### config.mk
export PLATFORM = asap7
export DESIGN_NAME = id_issue_ctrl
export DESIGN_NICKNAME = d
export VERILOG_FILES = /design/src/rtl/arm_pipe_pkg.sv /design/src/rtl/hazard_match.sv /design/src/rtl/id_issue_ctrl.sv
export SDC_FILE = /design/constraint.sdc
export NUM_CORES = 1
export LEC_CHECK = 0
export BUFFER_PORTS_ARGS = -buffer_cell BUFx2_ASAP7_75t_R
export CAP_MARGIN = 40
export CORE_AREA = 1.2 1.2 10.7 10.9
export CORNER = TC
export DETAILED_ROUTE_END_ITERATION = 7
export DIE_AREA = 0 0 11.9 12.1
export GPL_TIMING_DRIVEN = 0
export PLACE_DENSITY = 0.78
export SLEW_MARGIN = 30
export SYNTH_ARGS = -nofsm -noshare
export SYNTH_HDL_FRONTEND = slang
export SYNTH_SLANG_ARGS = --single-unit
### constraint.sdc
# times in ps, capacitances in fF
create_clock -name clk -period 340 [get_ports clk]
set_input_delay 17 -clock clk [delete_from_list [all_inputs] [get_ports clk]]
set_output_delay 17 -clock clk [all_outputs]
set_load 2 [all_outputs]
### src/rtl/arm_pipe_pkg.sv
// Shared types for the ARM-style pipeline issue logic.
//   inflight_t  : summary of one in-flight instruction held in the shadow pipeline
//   REG_PC      : index of the program counter register
//   fsm_state_t : issue controller state (normal run / one cycle after a taken branch)
package arm_pipe_pkg;

  typedef struct packed {
    logic       vld;
    logic       wb;
    logic [3:0] dest;
    logic       ld;
    logic       s;
  } inflight_t;

  localparam logic [3:0] REG_PC = 4'd15;

  typedef enum logic {
    RUN     = 1'b0,
    FLUSHED = 1'b1
  } fsm_state_t;

endpackage

### src/rtl/hazard_match.sv
// Compares the two source operands of the instruction in ID against one
// in-flight instruction and reports a read-after-write dependency.
//   src1, src1_used : first source index and its read enable
//   src2, src2_used : second source index and its read enable
//   entry           : in-flight instruction summary
//   hit             : entry is valid, writes a register, and that register is read
module hazard_match
  import arm_pipe_pkg::*;
(
  input  logic [3:0] src1,
  input  logic       src1_used,
  input  logic [3:0] src2,
  input  logic       src2_used,
  input  inflight_t  entry,
  output logic       hit
);

  // R15 is deliberately not special-cased: a pending PC write is a plain
  // register dependency for instructions that read R15.
  always_comb begin
    hit = entry.vld & entry.wb &
          ((src1_used & (src1 == entry.dest)) |
           (src2_used & (src2 == entry.dest)));
  end

endmodule

### src/rtl/id_issue_ctrl.sv
// Issue/hazard controller sitting in front of the ID/EXE pipeline register.
// A 3-entry shadow pipeline (E, M, W) mirrors the destinations of instructions
// in flight; stall/flush decisions are combinational from those entries.
//   clk, rst (active-low async)   : clock and reset
//   id_*                          : decoded fields of the instruction in ID
//   exe_B_taken                   : branch in EXE resolved taken
//   stall, flush_ifid, flush_idexe: pipeline control
//   issue                         : ID instruction enters EXE at the next edge
//   stall_cnt, flush_cnt          : saturating event counters
module id_issue_ctrl
  import arm_pipe_pkg::*;
#(
  parameter bit FWD_EN = 1'b0,
  parameter int CNT_W  = 16
) (
  input  logic             clk,
  input  logic             rst,
  input  logic             id_valid,
  input  logic [3:0]       id_src1,
  input  logic             id_src1_used,
  input  logic [3:0]       id_src2,
  input  logic             id_src2_used,
  input  logic [3:0]       id_dest,
  input  logic             id_WB_EN,
  input  logic             id_MEM_R_EN,
  input  logic             id_S,
  input  logic             id_cond_used,
  input  logic             exe_B_taken,
  output logic             stall,
  output logic             flush_ifid,
  output logic             flush_idexe,
  output logic             issue,
  output logic [CNT_W-1:0] stall_cnt,
  output logic [CNT_W-1:0] flush_cnt
);

  inflight_t  ent_e, ent_m, ent_w;
  fsm_state_t state;
  logic       hit_e, hit_m, hit_w;
  logic       valid_eff, taken_eff, raw_haz, st_haz;

  hazard_match u_match_e (
    .src1(id_src1), .src1_used(id_src1_used),
    .src2(id_src2), .src2_used(id_src2_used),
    .entry(ent_e), .hit(hit_e)
  );

  hazard_match u_match_m (
    .src1(id_src1), .src1_used(id_src1_used),
    .src2(id_src2), .src2_used(id_src2_used),
    .entry(ent_m), .hit(hit_m)
  );

  hazard_match u_match_w (
    .src1(id_src1), .src1_used(id_src1_used),
    .src2(id_src2), .src2_used(id_src2_used),
    .entry(ent_w), .hit(hit_w)
  );

  // In FLUSHED the instruction in ID is the wrong-path fetch that got past the
  // IF/ID flush one cycle late, so it is squashed; EXE holds a bubble, so a
  // taken indication then cannot be real either.
  always_comb begin
    valid_eff = id_valid & (state == RUN);
    taken_eff = exe_B_taken & (state == RUN);
    if (FWD_EN) raw_haz = hit_e & ent_e.ld;
    else        raw_haz = hit_e | hit_m | hit_w;
    st_haz      = id_cond_used & ent_e.vld & ent_e.s;
    stall       = valid_eff & ~taken_eff & (raw_haz | st_haz);
    issue       = valid_eff & ~stall & ~taken_eff;
    flush_ifid  = taken_eff;
    flush_idexe = taken_eff | stall;
  end

  // Shadow pipeline: always advances, E takes the issued instruction or a bubble.
  always_ff @(posedge clk or negedge rst) begin
    if (!rst) begin
      ent_e <= '0;
      ent_m <= '0;
      ent_w <= '0;
    end else begin
      ent_w <= ent_m;
      ent_m <= ent_e;
      if (issue) ent_e <= '{vld: 1'b1, wb: id_WB_EN, dest: id_dest, ld: id_MEM_R_EN, s: id_S};
      else       ent_e <= '0;
    end
  end

  // Branch-flush FSM together with the saturating event counters.
  always_ff @(posedge clk or negedge rst) begin
    if (!rst) begin
      state     <= RUN;
      stall_cnt <= '0;
      flush_cnt <= '0;
    end else begin
      if (stall && (stall_cnt != '1)) stall_cnt <= stall_cnt + 1'b1;
      case (state)
        RUN: begin
          if (exe_B_taken) begin
            state <= FLUSHED;
            if (flush_cnt != '1) flush_cnt <= flush_cnt + 1'b1;
          end
        end
        FLUSHED: state <= RUN;
        default: state <= RUN;
      endcase
    end
  end

endmodule
### asap7_excerpts/config.mk
# Excerpt of asap7/config.mk
# The design's config.mk overrides what is set with ?=.
export DONT_USE_CELLS          = *x1p*_ASAP7* *xp*_ASAP7*
export DONT_USE_CELLS          += SDF* ICG*
export IO_PLACER_H             ?= M4
export IO_PLACER_V             ?= M5
export PLACE_DENSITY ?= 0.60
export MIN_ROUTING_LAYER       ?= M2
export MIN_CLK_ROUTING_LAYER   ?= M4
export MAX_ROUTING_LAYER       ?= M7
### asap7_excerpts/tech.lef
# Excerpt of asap7/lef/asap7_tech_1x_201209.lef
LAYER M1
  TYPE ROUTING ;
  DIRECTION VERTICAL ;
  PITCH 0.036 ;
  WIDTH 0.018 ;
END M1
LAYER M2
  TYPE ROUTING ;
  DIRECTION HORIZONTAL ;
  WIDTH 0.018 ;
  PITCH 0.045 0.036 ;
END M2
LAYER M3
  TYPE ROUTING ;
  DIRECTION VERTICAL ;
  PITCH 0.036 ;
  WIDTH 0.018 ;
END M3
LAYER M4
  TYPE ROUTING ;
  DIRECTION HORIZONTAL ;
  PITCH 0.048 ;
  WIDTH 0.024 ;
END M4
LAYER M5
  TYPE ROUTING ;
  DIRECTION VERTICAL ;
  PITCH 0.048 ;
  WIDTH 0.024 ;
END M5
LAYER M6
  TYPE ROUTING ;
  DIRECTION HORIZONTAL ;
  PITCH 0.064 ;
  WIDTH 0.032 ;
END M6
LAYER M7
  TYPE ROUTING ;
  DIRECTION VERTICAL ;
  PITCH 0.064 ;
  WIDTH 0.032 ;
  TYPE ROUTING ;
  DIRECTION VERTICAL ;
END M7
# Excerpt of asap7/lef/asap7sc7p5t_28_R_1x_220121a.lef
SITE asap7sc7p5t
  CLASS CORE ;
  SIZE 0.054 BY 0.270 ;
END asap7sc7p5t
### asap7_excerpts/setRC.tcl
# Excerpt of asap7/setRC.tcl
# Resistance in kohm and capacitance in fF, per um of wire. Final timing uses extracted values instead.
set_layer_rc -layer M2 -resistance 4.62311E-02 -capacitance 1.84542E-01
set_layer_rc -layer M3 -resistance 3.63251E-02 -capacitance 1.53955E-01
set_layer_rc -layer M4 -resistance 2.03083E-02 -capacitance 1.89434E-01
set_layer_rc -layer M5 -resistance 1.93005E-02 -capacitance 1.71593E-01
set_layer_rc -layer M6 -resistance 1.18619E-02 -capacitance 1.76146E-01
set_layer_rc -layer M7 -resistance 1.25311E-02 -capacitance 1.47030E-01
set_wire_rc -signal -resistance 3.23151E-02 -capacitance 1.73323E-01
set_wire_rc -clock -resistance 5.13971E-02 -capacitance 1.44549E-01
### asap7_excerpts/cells.lib
/* Excerpt of the cell library that the flow read, with its values unchanged. Cells: for some kinds
   of gate, the type with the most instances after synthesis (run 1). Some cells of the worst setup
   path after layout (run 1) are included. Delay tables are given for some arcs of that path.
   Further tables are examples, with their first few index points only. Units and nominal
   conditions, the same in each file, are given once. Everything else is left out. */
/* asap7/lib/NLDM/asap7sc7p5t_INVBUF_RVT_TT_nldm_220122.lib.gz */
library (asap7sc7p5t_INVBUF_RVT_TT_nldm_211120) {
  delay_model : table_lookup;
  capacitive_load_unit (1,ff);
  leakage_power_unit : "1pW";
  time_unit : "1ps";
  voltage_unit : "1V";
  nom_temperature : 25;
  nom_voltage : 0.7;
  operating_conditions (PVT_0P7V_25C) {
    process : 1;
    temperature : 25;
    voltage : 0.7;
  }
  cell (INVx1_ASAP7_75t_R) {
    area : 0.04374;
    leakage_power () {
      value : 51.1588;
    }
    pin (Y) {
      direction : output;
      function : "!A";
    }
    pin (A) {
      direction : input;
      capacitance : 0.619928;
    }
  }
}
/* asap7/lib/NLDM/asap7sc7p5t_SEQ_RVT_TT_nldm_220123.lib */
library (asap7sc7p5t_SEQ_RVT_TT_nldm_220123) {
  lu_table_template (delay_template_7x7) {
    variable_1 : input_net_transition;
    variable_2 : total_output_net_capacitance;
  }
  power_lut_template (passive_power_template_7x1) {
    variable_1 : input_transition_time;
  }
  cell (DFFASRHQNx1_ASAP7_75t_R) {
    area : 0.37908;
    leakage_power () {
      value : 288.555;
    }
    pin (QN) {
      direction : output;
      function : "IQN";
      timing () {
        related_pin : "CLK";
        timing_sense : non_unate;
        timing_type : rising_edge;
        cell_fall (delay_template_7x7) {
          index_1 ("5, 10, 20, 40, 80, 160, 320");
          index_2 ("0.72, 1.44, 2.88, 5.76, 11.52, 23.04, 46.08");
          values ( \
            "52.3163, 58.133, 67.2161, 80.6453, 102.26, 141.037, 216.121", \
            "54.0278, 59.8579, 68.9454, 82.3745, 103.994, 142.767, 217.848", \
            "57.3852, 63.2169, 72.3062, 85.7377, 107.359, 146.133, 221.215", \
            "63.0432, 68.8819, 77.9739, 91.4094, 113.046, 151.79, 226.828", \
            "71.2421, 77.1001, 86.1947, 99.6339, 121.274, 160.028, 235.072", \
            "82.509, 88.3227, 97.4044, 110.844, 132.466, 171.227, 246.26", \
            "97.6352, 103.419, 112.47, 125.896, 147.549, 186.348, 261.403" \
          );
        }
      }
    }
    pin (CLK) {
      direction : input;
      capacitance : 0.462899;
      internal_power () {
        when : "(!D * !RESETN * !SETN * !QN)";
        rise_power (passive_power_template_7x1) {
          index_1 ("5, 10, 20");
          values ( \
            "0.267014, 0.264108, 0.259228" \
          );
        }
      }
    }
    pin (D) {
      direction : input;
      capacitance : 0.561679;
    }
    pin (RESETN) {
      direction : input;
      capacitance : 0.73979;
    }
    pin (SETN) {
      direction : input;
      capacitance : 1.07945;
    }
    ff (IQN,IQNN) {
      clear : "!SETN";
      clocked_on : "CLK";
      next_state : "!D";
      preset : "!RESETN";
    }
  }
}
/* asap7/lib/NLDM/asap7sc7p5t_SIMPLE_RVT_TT_nldm_211120.lib.gz */
library (asap7sc7p5t_SIMPLE_RVT_TT_nldm_211120) {
  lu_table_template (delay_template_7x7_x1) {
    variable_1 : input_net_transition;
    variable_2 : total_output_net_capacitance;
  }
  cell (AND3x1_ASAP7_75t_R) {
    area : 0.08748;
    leakage_power () {
      value : 100.76;
    }
    pin (Y) {
      direction : output;
      function : "(A * B * C)";
    }
    pin (A) {
      direction : input;
      capacitance : 0.589755;
    }
    pin (B) {
      direction : input;
      capacitance : 0.553015;
    }
    pin (C) {
      direction : input;
      capacitance : 0.55229;
    }
  }
  cell (NOR2x1_ASAP7_75t_R) {
    area : 0.08748;
    leakage_power () {
      value : 82.0628;
    }
    pin (Y) {
      direction : output;
      function : "(!A * !B)";
    }
    pin (A) {
      direction : input;
      capacitance : 1.00136;
    }
    pin (B) {
      direction : input;
      capacitance : 1.01718;
    }
  }
  cell (OR2x2_ASAP7_75t_R) {
    area : 0.08748;
    pin (Y) {
      direction : output;
      function : "(A) + (B)";
      timing () {
        related_pin : "B";
        timing_sense : positive_unate;
        timing_type : combinational;
        cell_rise (delay_template_7x7_x1) {
          index_1 ("5, 10, 20, 40, 80, 160, 320");
          index_2 ("1.44, 2.88, 5.76, 11.52, 23.04, 46.08, 92.16");
          values ( \
            "17.883, 21.28, 27.3658, 38.9761, 61.8587, 107.498, 198.67", \
            "19.582, 23.0386, 29.118, 40.7352, 63.635, 109.222, 200.397", \
            "22.9323, 26.2979, 32.3602, 43.7692, 66.8108, 112.457, 203.633", \
            "28.5069, 31.9444, 38.0688, 49.646, 72.5021, 118.16, 209.345", \
            "36.1369, 39.7059, 45.89, 57.5065, 80.3852, 126.075, 217.271", \
            "46.4171, 50.254, 56.6471, 68.2843, 91.2092, 137.075, 228.201", \
            "60.1183, 64.5641, 71.2658, 83.1138, 105.81, 151.416, 242.608" \
          );
        }
      }
    }
    pin (A) {
      direction : input;
      capacitance : 0.506717;
    }
    pin (B) {
      direction : input;
      capacitance : 0.520764;
    }
  }
  cell (XOR2x2_ASAP7_75t_R) {
    area : 0.16038;
    leakage_power () {
      value : 239.295;
    }
    pin (Y) {
      direction : output;
      function : "(A * !B) + (!A * B)";
    }
    pin (A) {
      direction : input;
      capacitance : 0.920837;
    }
    pin (B) {
      direction : input;
      capacitance : 0.972031;
    }
  }
}
# Cells and area after synthesis (run 1), for the excerpt's cell types
# synth_cells_by_type
cell	count	area_um2
DFFASRHQNx1	52	19.712
INVx1	51	2.231
XOR2x2	22	3.528
AND3x1	13	1.137
NOR2x1	13	1.137
OR2x2	5	0.437
other types (22)	93	10.950
all cells	249	39.133

# Worst setup path after layout (run 1), arc by arc
# With extracted wires. A load is pins plus wire; the timer also models wire resistance, so a delay can differ from the table's value at that load.
# layout_launch
path_type	reg2out
launch_clock_arrival_ps	58.0
# layout_arcs
cell	pins	edge_in_out	input_wire_delay_ps	input_transition_ps	load_cap_fF	arc_delay_ps	t_out_ps
DFFASRHQNx1	CLK->QN	rise->fall	0.0	48.9	3.05	80.3	138.3
XOR2x2	B->Y	fall->rise	0.6	40.0	0.91	42.2	181.1
AND3x1	A->Y	rise->rise	0.1	10.7	0.53	22.4	203.6
AO221x1	A1->Y	rise->rise	0.0	11.0	2.04	34.2	237.8
OA31x2	A3->Y	rise->rise	0.3	25.0	2.01	32.3	270.5
BUFx6f	A->Y	rise->rise	0.2	16.1	2.60	18.1	288.8
OR2x2	B->Y	rise->rise	0.4	8.5	1.23	18.5	307.7
BUFx6f	A->Y	rise->rise	0.0	10.3	2.14	15.9	323.6
# layout_capture
arrival_ps	323.8
required_time_ps	323.0
slack_ps	-0.8

==> flow_summary.yaml, run 1 <==
floorplan:
  ios: 58
  die-area_sq_um: 144
  rows: 35
  core_area_sq_um: 89.3
  start_util_pct: 43.8
  die_h_um: 12.1
  die_x_um: 11.9
logic_synthesis:
  ys_types: 28
  synth_top_area_share_pct: 50.4
  synthCells: 249
  synthTopCellsByArea: "DFFASRHQNx1, XOR2x2, XNOR2x2"
  synth_common_cells: "DFFASRHQNx1, INVx1, XOR2x2, XNOR2x2"
  synthMostInstantiatedCell: "DFFASRHQNx1"
  avgSynthCellArea_sq_um: 0.157
  ys_seq_elements: 52
  yosys_warnings: 1
  syn_area_sq_um: 39.1
  netlist.top_cell.by_area: "DFFASRHQNx1"
  ys_seq_area_share_pct: 50.4
  synth-main-ff-cell: "DFFASRHQNx1"
  async_flop_share_pct: 100
finish:
  fillers: 461
  final_area_sq_um: 51.1
  area_growth_pct: 30.7
  insertedDiodeCount: 0
  nets: 416
  layout-drive-gt1-share_pct: 43.3
worst_setup_path:
  crit_path_end_kind: "output port"
  crit_path_max_fanout: 3
  path_delay_family: "flip-flops"
  crit_path_start_kind: "flop"
  crit_top_cell: "BUFx6f"
  crit_start: "ent_e[3]$_DFF_PN0_"
  r2r-start: "ent_e[3]$_DFF_PN0_"
  slowest_delay_ps: 80
  critPathArrivalTime_ps: 324
  critPathSlowestCell: "DFFASRHQNx1"
  cp_num_buf_inv: 2
  worst_ep_required_time_ps: 323
  crit_chain: "XOR2x2 > AND3x1 > AO221x1 > OA31x2 > BUFx6f > OR2x2 > BUFx6f"
  critPathKind: "flop to output port"
placed_design:
  place_area_sq_um: 48.0
  port_buffers: 56
  globalplace.congestion: 0.531
  dp_hpwl_um: 559
run_status:
  status: "finished, violations left"
  violations: "setup timing"
global_routing:
  grt_pass1_vias: 2600
  grt_max_degree: 22
  grt_overflow_total: 0
  grt_usage_pct: 6.16
  grt_first_pass_wirelength_um: 1170
run:
  max_cap_violations: 0
routing:
  via_per_inst: 5.61
  dr.pass1.iters: 4
  wl_um: 710
  drcViolationCount: 0
  wl_per_cell_um: 1.53
  vias: 2610
  antenna_left: 0
  drt_iter0_drc: 61
worst_hold_path:
  min_path_type: "input pin to flop"
  hp-start: "exe_B_taken"
timing:
  finalHoldViolations: 0
  finalCriticalPeriod_ps: 341
  finalClockSkew_ps: 8.10
  setup_ws_ps: -0.781
  rsz0062_at_grt: "true"
  setup_viol: 1
  setup_tns_ps: -0.781
  fmax_mhz: 2930
  slew_violations: 0
  post-route-period-util_pct: 100
  relSlewSlack_pct: 83.3
  worst_pin_slew_ps: 53.4
power_and_ir_drop:
  p_leak_nw: 39.3
  p_comb_share_pct: 27.7
  p_switching_w: 0.000127
  irDropWorstVdd_mv: 2.44
  swShare_pct: 33.3
  power.internal_w: 0.000254
  clock_power_share_pct: 25.9
  power_w: 0.000382
  power_frac_seq_pct: 46.4
  p_per_area_nw_per_um2: 7470
clocking:
  cts_tree: "done"
  cts_buffer_depth: 2
  cts.reportedPaths.clkPinSlew_ps: 52
  cts_root_buf: "BUFx2"
  clk_latency_ps: 59
  ctsHtreeMaxLevel: 2
  cts_buffers: 5
  cts.sinks: 52
-- final timing paths --
kind                       depth (start not counted)                         to  slack, ps
hold reg to reg                                    1         ent_w[6]$_DFF_PN0_         46
min in group asynchronous                          5         ent_m[2]$_DFF_PN0_         12
hold / removal                                     4            state$_DFF_PN0_          9
max in group asynchronous                          6  stall_cnt[13]$_DFFE_PN0P_        274
setup reg to reg                                   8   stall_cnt[6]$_DFFE_PN0P_          8
setup / recovery                                   7                flush_idexe       -0.8
-- state kept, by name (all words and copies together) (netlist names) --
name and cells:
flush_cnt 16, state 1, ent_e 7, ent_w 6
ent_m 6, stall_cnt 16
-- cells by family after synthesis --
group,share of synthesized area [%]
and+or+nand+nor,19.6
buffers and inverters,6.82
DFF,50.4
xor gates and xnor gates,18.8
AOI/OAI and AO/OA,4.32
other,0.112
-- power groups by stage --
stage,Clock (W),Sequential [W],Combinational (W)
CTS,0.0000998,0.000177,0.000105
floorplan,0,0.000179,0.0000694
finish,0.0000990,0.000177,0.000106
global placement,0,0.000182,0.0000979
global route,0.000104,0.000179,0.000112
detailed placement,0,0.000182,0.000101
-- worst reg2reg max path, delay by kind of cell, from the launching register on --
kind	cells	stage delay [ps]
AOI/OAI and AO/OA	2	67
xor gates and xnor gates	2	65
buffers and inverters	2	42
DFF	1	80
and+or+nand+nor	2	56
-- timing repair --
item,CTS,global route
pin swaps,5,5
hold buffers,18,6
resized for setup,2,1
endpoints found under the hold margin,47,6
endpoints found under the setup margin,3,10
setup buffers,2,3
-- through the flow --
stage | cells | util, % | setup WS (ps) | hold slack, ps
2_1_floorplan | 300 | - | 25.2 | -4.16
3_3_place_gp | 426 | 53.2 | 12.0 | 40.6
3_5_place_dp | 429 | 53.8 | 11.9 | 23.3
4_1_cts | 457 | 56.5 | -2.36 | 0.258
5_1_grt | 465 | 57.3 | -11.6 | 9.33
6_report | 465 | 57.3 | -0.781 | 9.35
-- per-layer routing --
layer	wire length (um)	global-route usage, %	part of all wire, %	vias to the layer above
M7	0	0	0	-
M6	0	0	0	0
M5	35	2.26	4.9	0
M4	66	2.49	9.3	35
M3	354	12.5	50	116
M2	253	12.9	36	1454
M1	-	-	-	1005
-- final cells by class --
| class | count | area [sq um] | share of cell area (%) |
|---|---|---|---|
| Buffer | 3 | 0.379 | 0.741 |
| Clock buffer | 7 | 0.744 | 1.45 |
| Clock inverter | 1 | 0.117 | 0.228 |
| Inverter | 52 | 2.29 | 4.48 |
| Multi-Input combinational cell | 141 | 16.8 | 32.8 |
| Sequential cell | 52 | 19.7 | 38.6 |
| Tap cell | 70 | 2.04 | 3.99 |
| Tie cell | 52 | 2.27 | 4.45 |
| Timing Repair Buffer | 87 | 6.81 | 13.3 |
-- cell usage in the layout (no fill, tap or decap), types with 4 or more instances in the layout --
master / instances
OAI21x1: 4
AND3x2: 6
XOR2x2: 22
OR3x1: 9
OR2x2: 5
XNOR2x1: 9
OR4x1: 9
AND2x2: 12
BUFx6f: 5
NOR2x1: 12
TIEHIx1: 52
AND3x1: 13
NAND2x1: 4
AND4x2: 7
INVx1: 51
DFFASRHQNx1: 52
BUFx3: 5
BUFx2: 84
XNOR2x2: 14
No activity file was read; power rests on OpenSTA's default activity.
==> run 2, diff against run 1 <==
--- a/config.mk
+++ b/config.mk
@@ -5,7 +5,7 @@
 export SDC_FILE = /design/constraint.sdc
 export NUM_CORES = 1
 export LEC_CHECK = 0
-export BUFFER_PORTS_ARGS = -buffer_cell BUFx2_ASAP7_75t_R
+export BUFFER_PORTS_ARGS = -buffer_cell BUFx4_ASAP7_75t_R
 export CAP_MARGIN = 40
 export CORE_AREA = 1.2 1.2 10.7 10.9
 export CORNER = TC
==> run 2 against run 1 <==
  * The flow now finishes without violations
  * Worst setup slack better by 8.8 ps
  * Combinational power is 8% higher
  * Register-to-register slack hardly changed
  * Final area is 0.86% higher
  * Clock power is 17% lower
  * Cell count is 1.9% lower
  * Sequential cell count stayed put
  * Critical path type unchanged
==> flow_summary.yaml, run 2 (synthesized netlist as in run 1, its figures left out) <==
finish:
  nets: 407
  final_common_cell: "BUFx4"
  final_cells: 456
  largest_registers: "flush_cnt (16), stall_cnt (16), ent_e (7)"
  multi_input_area_sq_um: 16.8
  fillers: 472
  final_cell_mix: "BUFx4, DFFASRHQNx1, TIEHIx1, INVx1, XOR2x2"
  area_growth_pct: 31.8
  final_area_sq_um: 51.6
  layout-drive-gt1-share_pct: 42.0
  register_area_sq_um: 19.7
  insertedDiodeCount: 0
worst_setup_path:
  crit_path_start_kind: "flop"
  critPathKind: "flop to output port"
  worst_ep_required_time_ps: 323
  r2r_setup_slack_ps: 9
  r2r-end: "stall_cnt[6]$_DFFE_PN0P_"
  crit_start: "ent_e[4]$_DFF_PN0_"
  crit_path_end_kind: "output port"
  crit_path_max_fanout: 4
  critPathArrivalTime_ps: 315
  cp-endpoint: "flush_idexe"
  r2r-start: "ent_e[4]$_DFF_PN0_"
  reg2regPathDepth: 8
timing:
  relSlewSlack_pct: 50.5
  worst_pin_slew_ps: 158
  fmax_mhz: 3010
  setup_viol: 0
  setup_ws_ps: 8.00
  rsz0062_at_grt: "true"
  post-route-period-util_pct: 97.6
  finalCriticalPeriod_ps: 332
  finalClockSkew_ps: 6.98
  finalHoldViolations: 0
  slew_violations: 0
power_and_ir_drop:
  power_frac_seq_pct: 47.5
  p_leak_nw: 42.1
  p_comb_share_pct: 30.5
  swShare_pct: 34.6
  clock_power_share_pct: 22.0
  p_per_area_nw_per_um2: 7230
  power.internal_w: 0.000244
  irDropWorstVdd_mv: 2.38
  p_switching_w: 0.000129
global_routing:
  grt_pass1_vias: 2595
  grt_first_pass_wirelength_um: 1140
  grt_overflow_total: 0
  grt_usage_pct: 6.08
  grt_max_degree: 53
routing:
  wl_um: 684
  vias: 2519
  antenna_left: 0
  dr.pass1.iters: 4
  via_per_inst: 5.52
  drt_iter0_drc: 53
  wl_per_cell_um: 1.50
  drcViolationCount: 0
floorplan:
  die_x_um: 11.9
  ios: 58
  die_h_um: 12.1
  core_area_sq_um: 89.3
  die-area_sq_um: 144
  rows: 35
  start_util_pct: 43.8
run_status:
  status: "finished, final reports clean"
clocking:
  cts_tree: "done"
  cts_buffers: 5
  clk_latency_ps: 60
  cts.reportedPaths.clkPinSlew_ps: 52
  cts.sinks: 52
  cts_buffer_depth: 2
  cts_root_buf: "BUFx2"
  ctsHtreeMaxLevel: 2
placed_design:
  placed_cells: 426
  globalplace.congestion: 0.523
  dp_hpwl_um: 533
  port_buffers: 56
  post-place-ws_ps: 10.8
  place_area_sq_um: 49.1
worst_hold_path:
  hp-start: "id_dest[0]"
  min_path_type: "input pin to flop"
run:
  max_cap_violations: 0
[run 2: cell count changes in the layout (fill, tap and decap cells not counted), moves of 2 or more]
cell | previous run | this run
BUFx2 | 84 | 20
BUFx6f | 5 | 3
BUFx3 | 5 | 8
BUFx4 | 0 | 55
[run 2: worst min path at each step]
stage | end | slack (ps) | cells after the start
after floorplan | ent_e[0]$_DFF_PN0_ | -4 | 0
after global placement | ent_w[2]$_DFF_PN0_ | 47 | 1
after detailed placement | ent_w[2]$_DFF_PN0_ | 47 | 1
after CTS | ent_e[4]$_DFF_PN0_ | 6 | 4
after global routing | ent_e[2]$_DFF_PN0_ | 3 | 4
final | ent_e[2]$_DFF_PN0_ | 6 | 4
[run 2: per-layer routing]
metal / vias up / track usage [%] / routed length [um]
M1: 984 / - / -
M2: 1377 / 12.2 / 239
M3: 127 / 12.8 / 347
M4: 31 / 2.10 / 60
M5: 0 / 2.42 / 36
M6: 0 / 0 / 0
M7: - / 0 / 0
[run 2: power groups by stage]
stage	Sequential (W)	Combinational, W	Clock, W
floorplan	0.000179	0.0000694	0
global placement	0.000182	0.000110	0
detailed placement	0.000182	0.000111	0
CTS	0.000177	0.000115	0.0000829
global route	0.000179	0.000120	0.0000872
finish	0.000177	0.000114	0.0000820
[run 2: through the flow]
stage | total power [W] | util (%) | TNS, ps | hold WS, ps
final | 0.000373 | 57.7 | 0 | 6.20
after global routing | 0.000386 | 57.7 | -6.38 | 2.99
after CTS | 0.000375 | 57.7 | -7.20 | 6.18
after detailed placement | 0.000293 | 55.0 | 0 | 46.6
after global placement | 0.000291 | 55.0 | 0 | 46.7
after floorplan | 0.000249 | - | 0 | -4.16
[run 2: timing repair]
action                                  4_1_cts  5_1_grt
hold buffers                                 16        0
endpoints found under the setup margin        3        8
hold endpoints to repair                     59        0
setup buffers                                 5        2
gates resized for setup                       5        0
pin swaps                                     7        4
[run 2: final cells by class]
type	count	area share, %
tie	52	4.41
timing repair buffer	79	14.8
inverter	52	4.44
multi-input combinational	141	32.5
tap	70	3.96
clock buffer	5	0.707
sequential	52	38.2
buffer	2	0.452
clock inverter	3	0.537
[run 2: worst max-delay path, stage by stage (launching register included)]
cell and delay, ps:
DFFASRHQNx1 80, XOR2x2 42, AND3x1 23, AO221x1 34
OA31x2 35, OR2x2 23, BUFx6f 16
==> run 3, diff against run 2 <==
--- a/config.mk
+++ b/config.mk
@@ -7,12 +7,12 @@
 export LEC_CHECK = 0
 export BUFFER_PORTS_ARGS = -buffer_cell BUFx4_ASAP7_75t_R
 export CAP_MARGIN = 40
-export CORE_AREA = 1.2 1.2 10.7 10.9
+export CORE_AREA = 1.2 1.2 11 11.2
 export CORNER = TC
 export DETAILED_ROUTE_END_ITERATION = 7
-export DIE_AREA = 0 0 11.9 12.1
+export DIE_AREA = 0 0 12.2 12.4
 export GPL_TIMING_DRIVEN = 0
-export PLACE_DENSITY = 0.78
+export PLACE_DENSITY = 0.75
 export SLEW_MARGIN = 30
 export SYNTH_ARGS = -nofsm -noshare
 export SYNTH_HDL_FRONTEND = slang
==> run 3 against run 2 <==
  * Largest cell class unchanged
  * Global-route usage shrank 0.17 points
  * Critical path type unchanged
  * Worst setup slack lost 8.7 ps
  * Combinational power is essentially flat
  * Critical endpoint unchanged
  * Sequential power is essentially flat
  * Largest power group unchanged
  * The run now ends with setup timing unresolved
==> flow_summary.yaml, run 3 (synthesized netlist as in run 1, its figures left out) <==
global_routing:
  grt_first_pass_wirelength_um: 1170
  busiest_layer: "M2"
  grt_pass1_vias: 2551
  grtUsagem3_pct: 12.3
  m4_usage_pct: 2.31
  gr-usage-m2_pct: 12.5
  grt_usage_pct: 5.91
  grt_max_degree: 53
  grt_overflow_total: 0
clocking:
  ctsHtreeMaxLevel: 2
  cts.sinks: 52
  cts_buffer_depth: 2
  cts_root_buf: "BUFx2"
  cts_buffers: 5
  clk_latency_ps: 60
  cts_tree: "done"
  cts.reportedPaths.clkPinSlew_ps: 51
timing:
  finalCriticalPeriod_ps: 341
  relSlewSlack_pct: 47.5
  worst_pin_slew_ps: 168
  setup_ws_ps: -0.689
  rsz0062_at_grt: "true"
  setup_tns_ps: -0.689
  fmax_mhz: 2940
  finalClockSkew_ps: 7.10
  setup_viol: 1
  finalHoldViolations: 0
  slew_violations: 0
  post-route-period-util_pct: 100
routing:
  wl_um: 697
  vias: 2575
  via_per_inst: 5.57
  drcViolationCount: 0
  dr.pass1.iters: 4
  drt_iter0_drc: 62
  wl_per_cell_um: 1.51
  antenna_left: 0
worst_setup_path:
  slowest_delay_ps: 80
  r2r_setup_slack_ps: 10
  cp_num_buf_inv: 2
  critPathArrivalTime_ps: 324
  crit_path_start_kind: "flop"
  worst_ep_required_time_ps: 323
  path_delay_family: "flip-flops"
  crit_path_end_kind: "output port"
  crit_chain: "XOR2x2 > AND3x1 > AO221x1 > OA31x2 > BUFx6f > OR2x2 > BUFx6f"
  crit_path_max_fanout: 3
  critPathSlowestCell: "DFFASRHQNx1"
  crit_top_cell: "BUFx6f"
  critPathKind: "flop to output port"
floorplan:
  core_area_sq_um: 94.5
  die-area_sq_um: 151
  die_x_um: 12.2
  rows: 36
  ios: 58
  die_h_um: 12.4
  start_util_pct: 41.4
run_status:
  violations: "setup timing"
  status: "finished, violations left"
finish:
  final_common_cell: "BUFx4"
  final_cell_mix: "BUFx4, DFFASRHQNx1, TIEHIx1, INVx1, XOR2x2"
  insertedDiodeCount: 0
  post-route-util_pct: 55.1
  layout-drive-gt1-share_pct: 42.6
  area_growth_pct: 33.1
  nets: 411
  largest_registers: "flush_cnt (16), stall_cnt (16), ent_e (7)"
placed_design:
  dp_hpwl_um: 530
  port_buffers: 56
  globalplace.congestion: 0.527
power_and_ir_drop:
  p_per_area_nw_per_um2: 7140
  irDropWorstVdd_mv: 2.22
  p_leak_nw: 43.0
worst_hold_path:
  min_path_type: "input pin to asynchronous set/reset pin"
run:
  max_cap_violations: 0
[run 3: cell types whose count changed in the layout (fill, tap and decap cells not counted)]
| cell | delta |
|---|---|
| BUFx3 | +4 |
| AND3x2 | -1 |
| AND3x4 | +1 |
[run 3: routing by layer]
layer	wire length (um)	vias up
M1	-	995
M2	267	1437
M3	346	117
M4	54	26
M5	28	0
M6	0	0
M7	0	-
[run 3: timing repair]
action / CTS / global route
endpoints found under the hold margin: 59 / 0
setup buffers: 3 / 8
hold buffers: 16 / 0
pin swaps: 5 / 0
gates resized for setup: 3 / 1
setup endpoints to repair: 3 / 11
[run 3: final timing paths]
path                                               start                        end  cells after the start
worst min-delay path                                 rst  stall_cnt[12]$_DFFE_PN0P_                      3
worst max-delay path                  ent_e[2]$_DFF_PN0_                flush_idexe                      7
min in group clk                                id_WB_EN         ent_e[6]$_DFF_PN0_                      4
worst min register to register        ent_m[6]$_DFF_PN0_         ent_w[6]$_DFF_PN0_                      1
max in group asynchronous                            rst         ent_w[5]$_DFF_PN0_                      3
worst max register to register  stall_cnt[2]$_DFFE_PN0P_   stall_cnt[1]$_DFFE_PN0P_                      7
[run 3: report_power, final]
group / internal (W) / total, W / switching (W)
sequential: 0.000158 / 0.000177 / 0.0000185
clock: 0.0000202 / 0.0000814 / 0.0000612
combinational: 0.0000658 / 0.000114 / 0.0000483
total: 0.000244 / 0.000372 / 0.000128
[run 3: area by class of cell]
class,instances,area [sq um]
clock inverters,3,0.277
multi-input cells,141,16.9
fillers,520,42.4
clock buffers,5,0.365
plain buffers,3,0.379
flip-flops and latches,52,19.7
tie cells,52,2.27
inverters,52,2.29
well taps,72,2.10
repair buffers,82,7.81
[run 3: per-stage QoR]
stage / std cells / hold WS [ps] / power (W) / area (sq um) / setup WS [ps]
4_1_cts: 455 / 6.55 / 0.000376 / 51.4 / -2.36
5_1_grt: 462 / 3.14 / 0.000388 / 52.1 / -14.3
6_report: 462 / 3.28 / 0.000372 / 52.1 / -0.689
3_3_place_gp: 428 / 44.9 / 0.000292 / 49.2 / 12.2
3_5_place_dp: 428 / 44.7 / 0.000293 / 49.2 / 9.42
2_1_floorplan: 300 / -4.16 / 0.000249 / 41.4 / 25.2
[run 3: worst reg2reg max path: stages, from the launching register on]
cell and delay (ps):
DFFASRHQNx1 81, OR4x1 46, OR2x2 31, OR4x1 44
OR3x2 46, BUFx6f 27, AND3x4 32, XNOR2x1 12
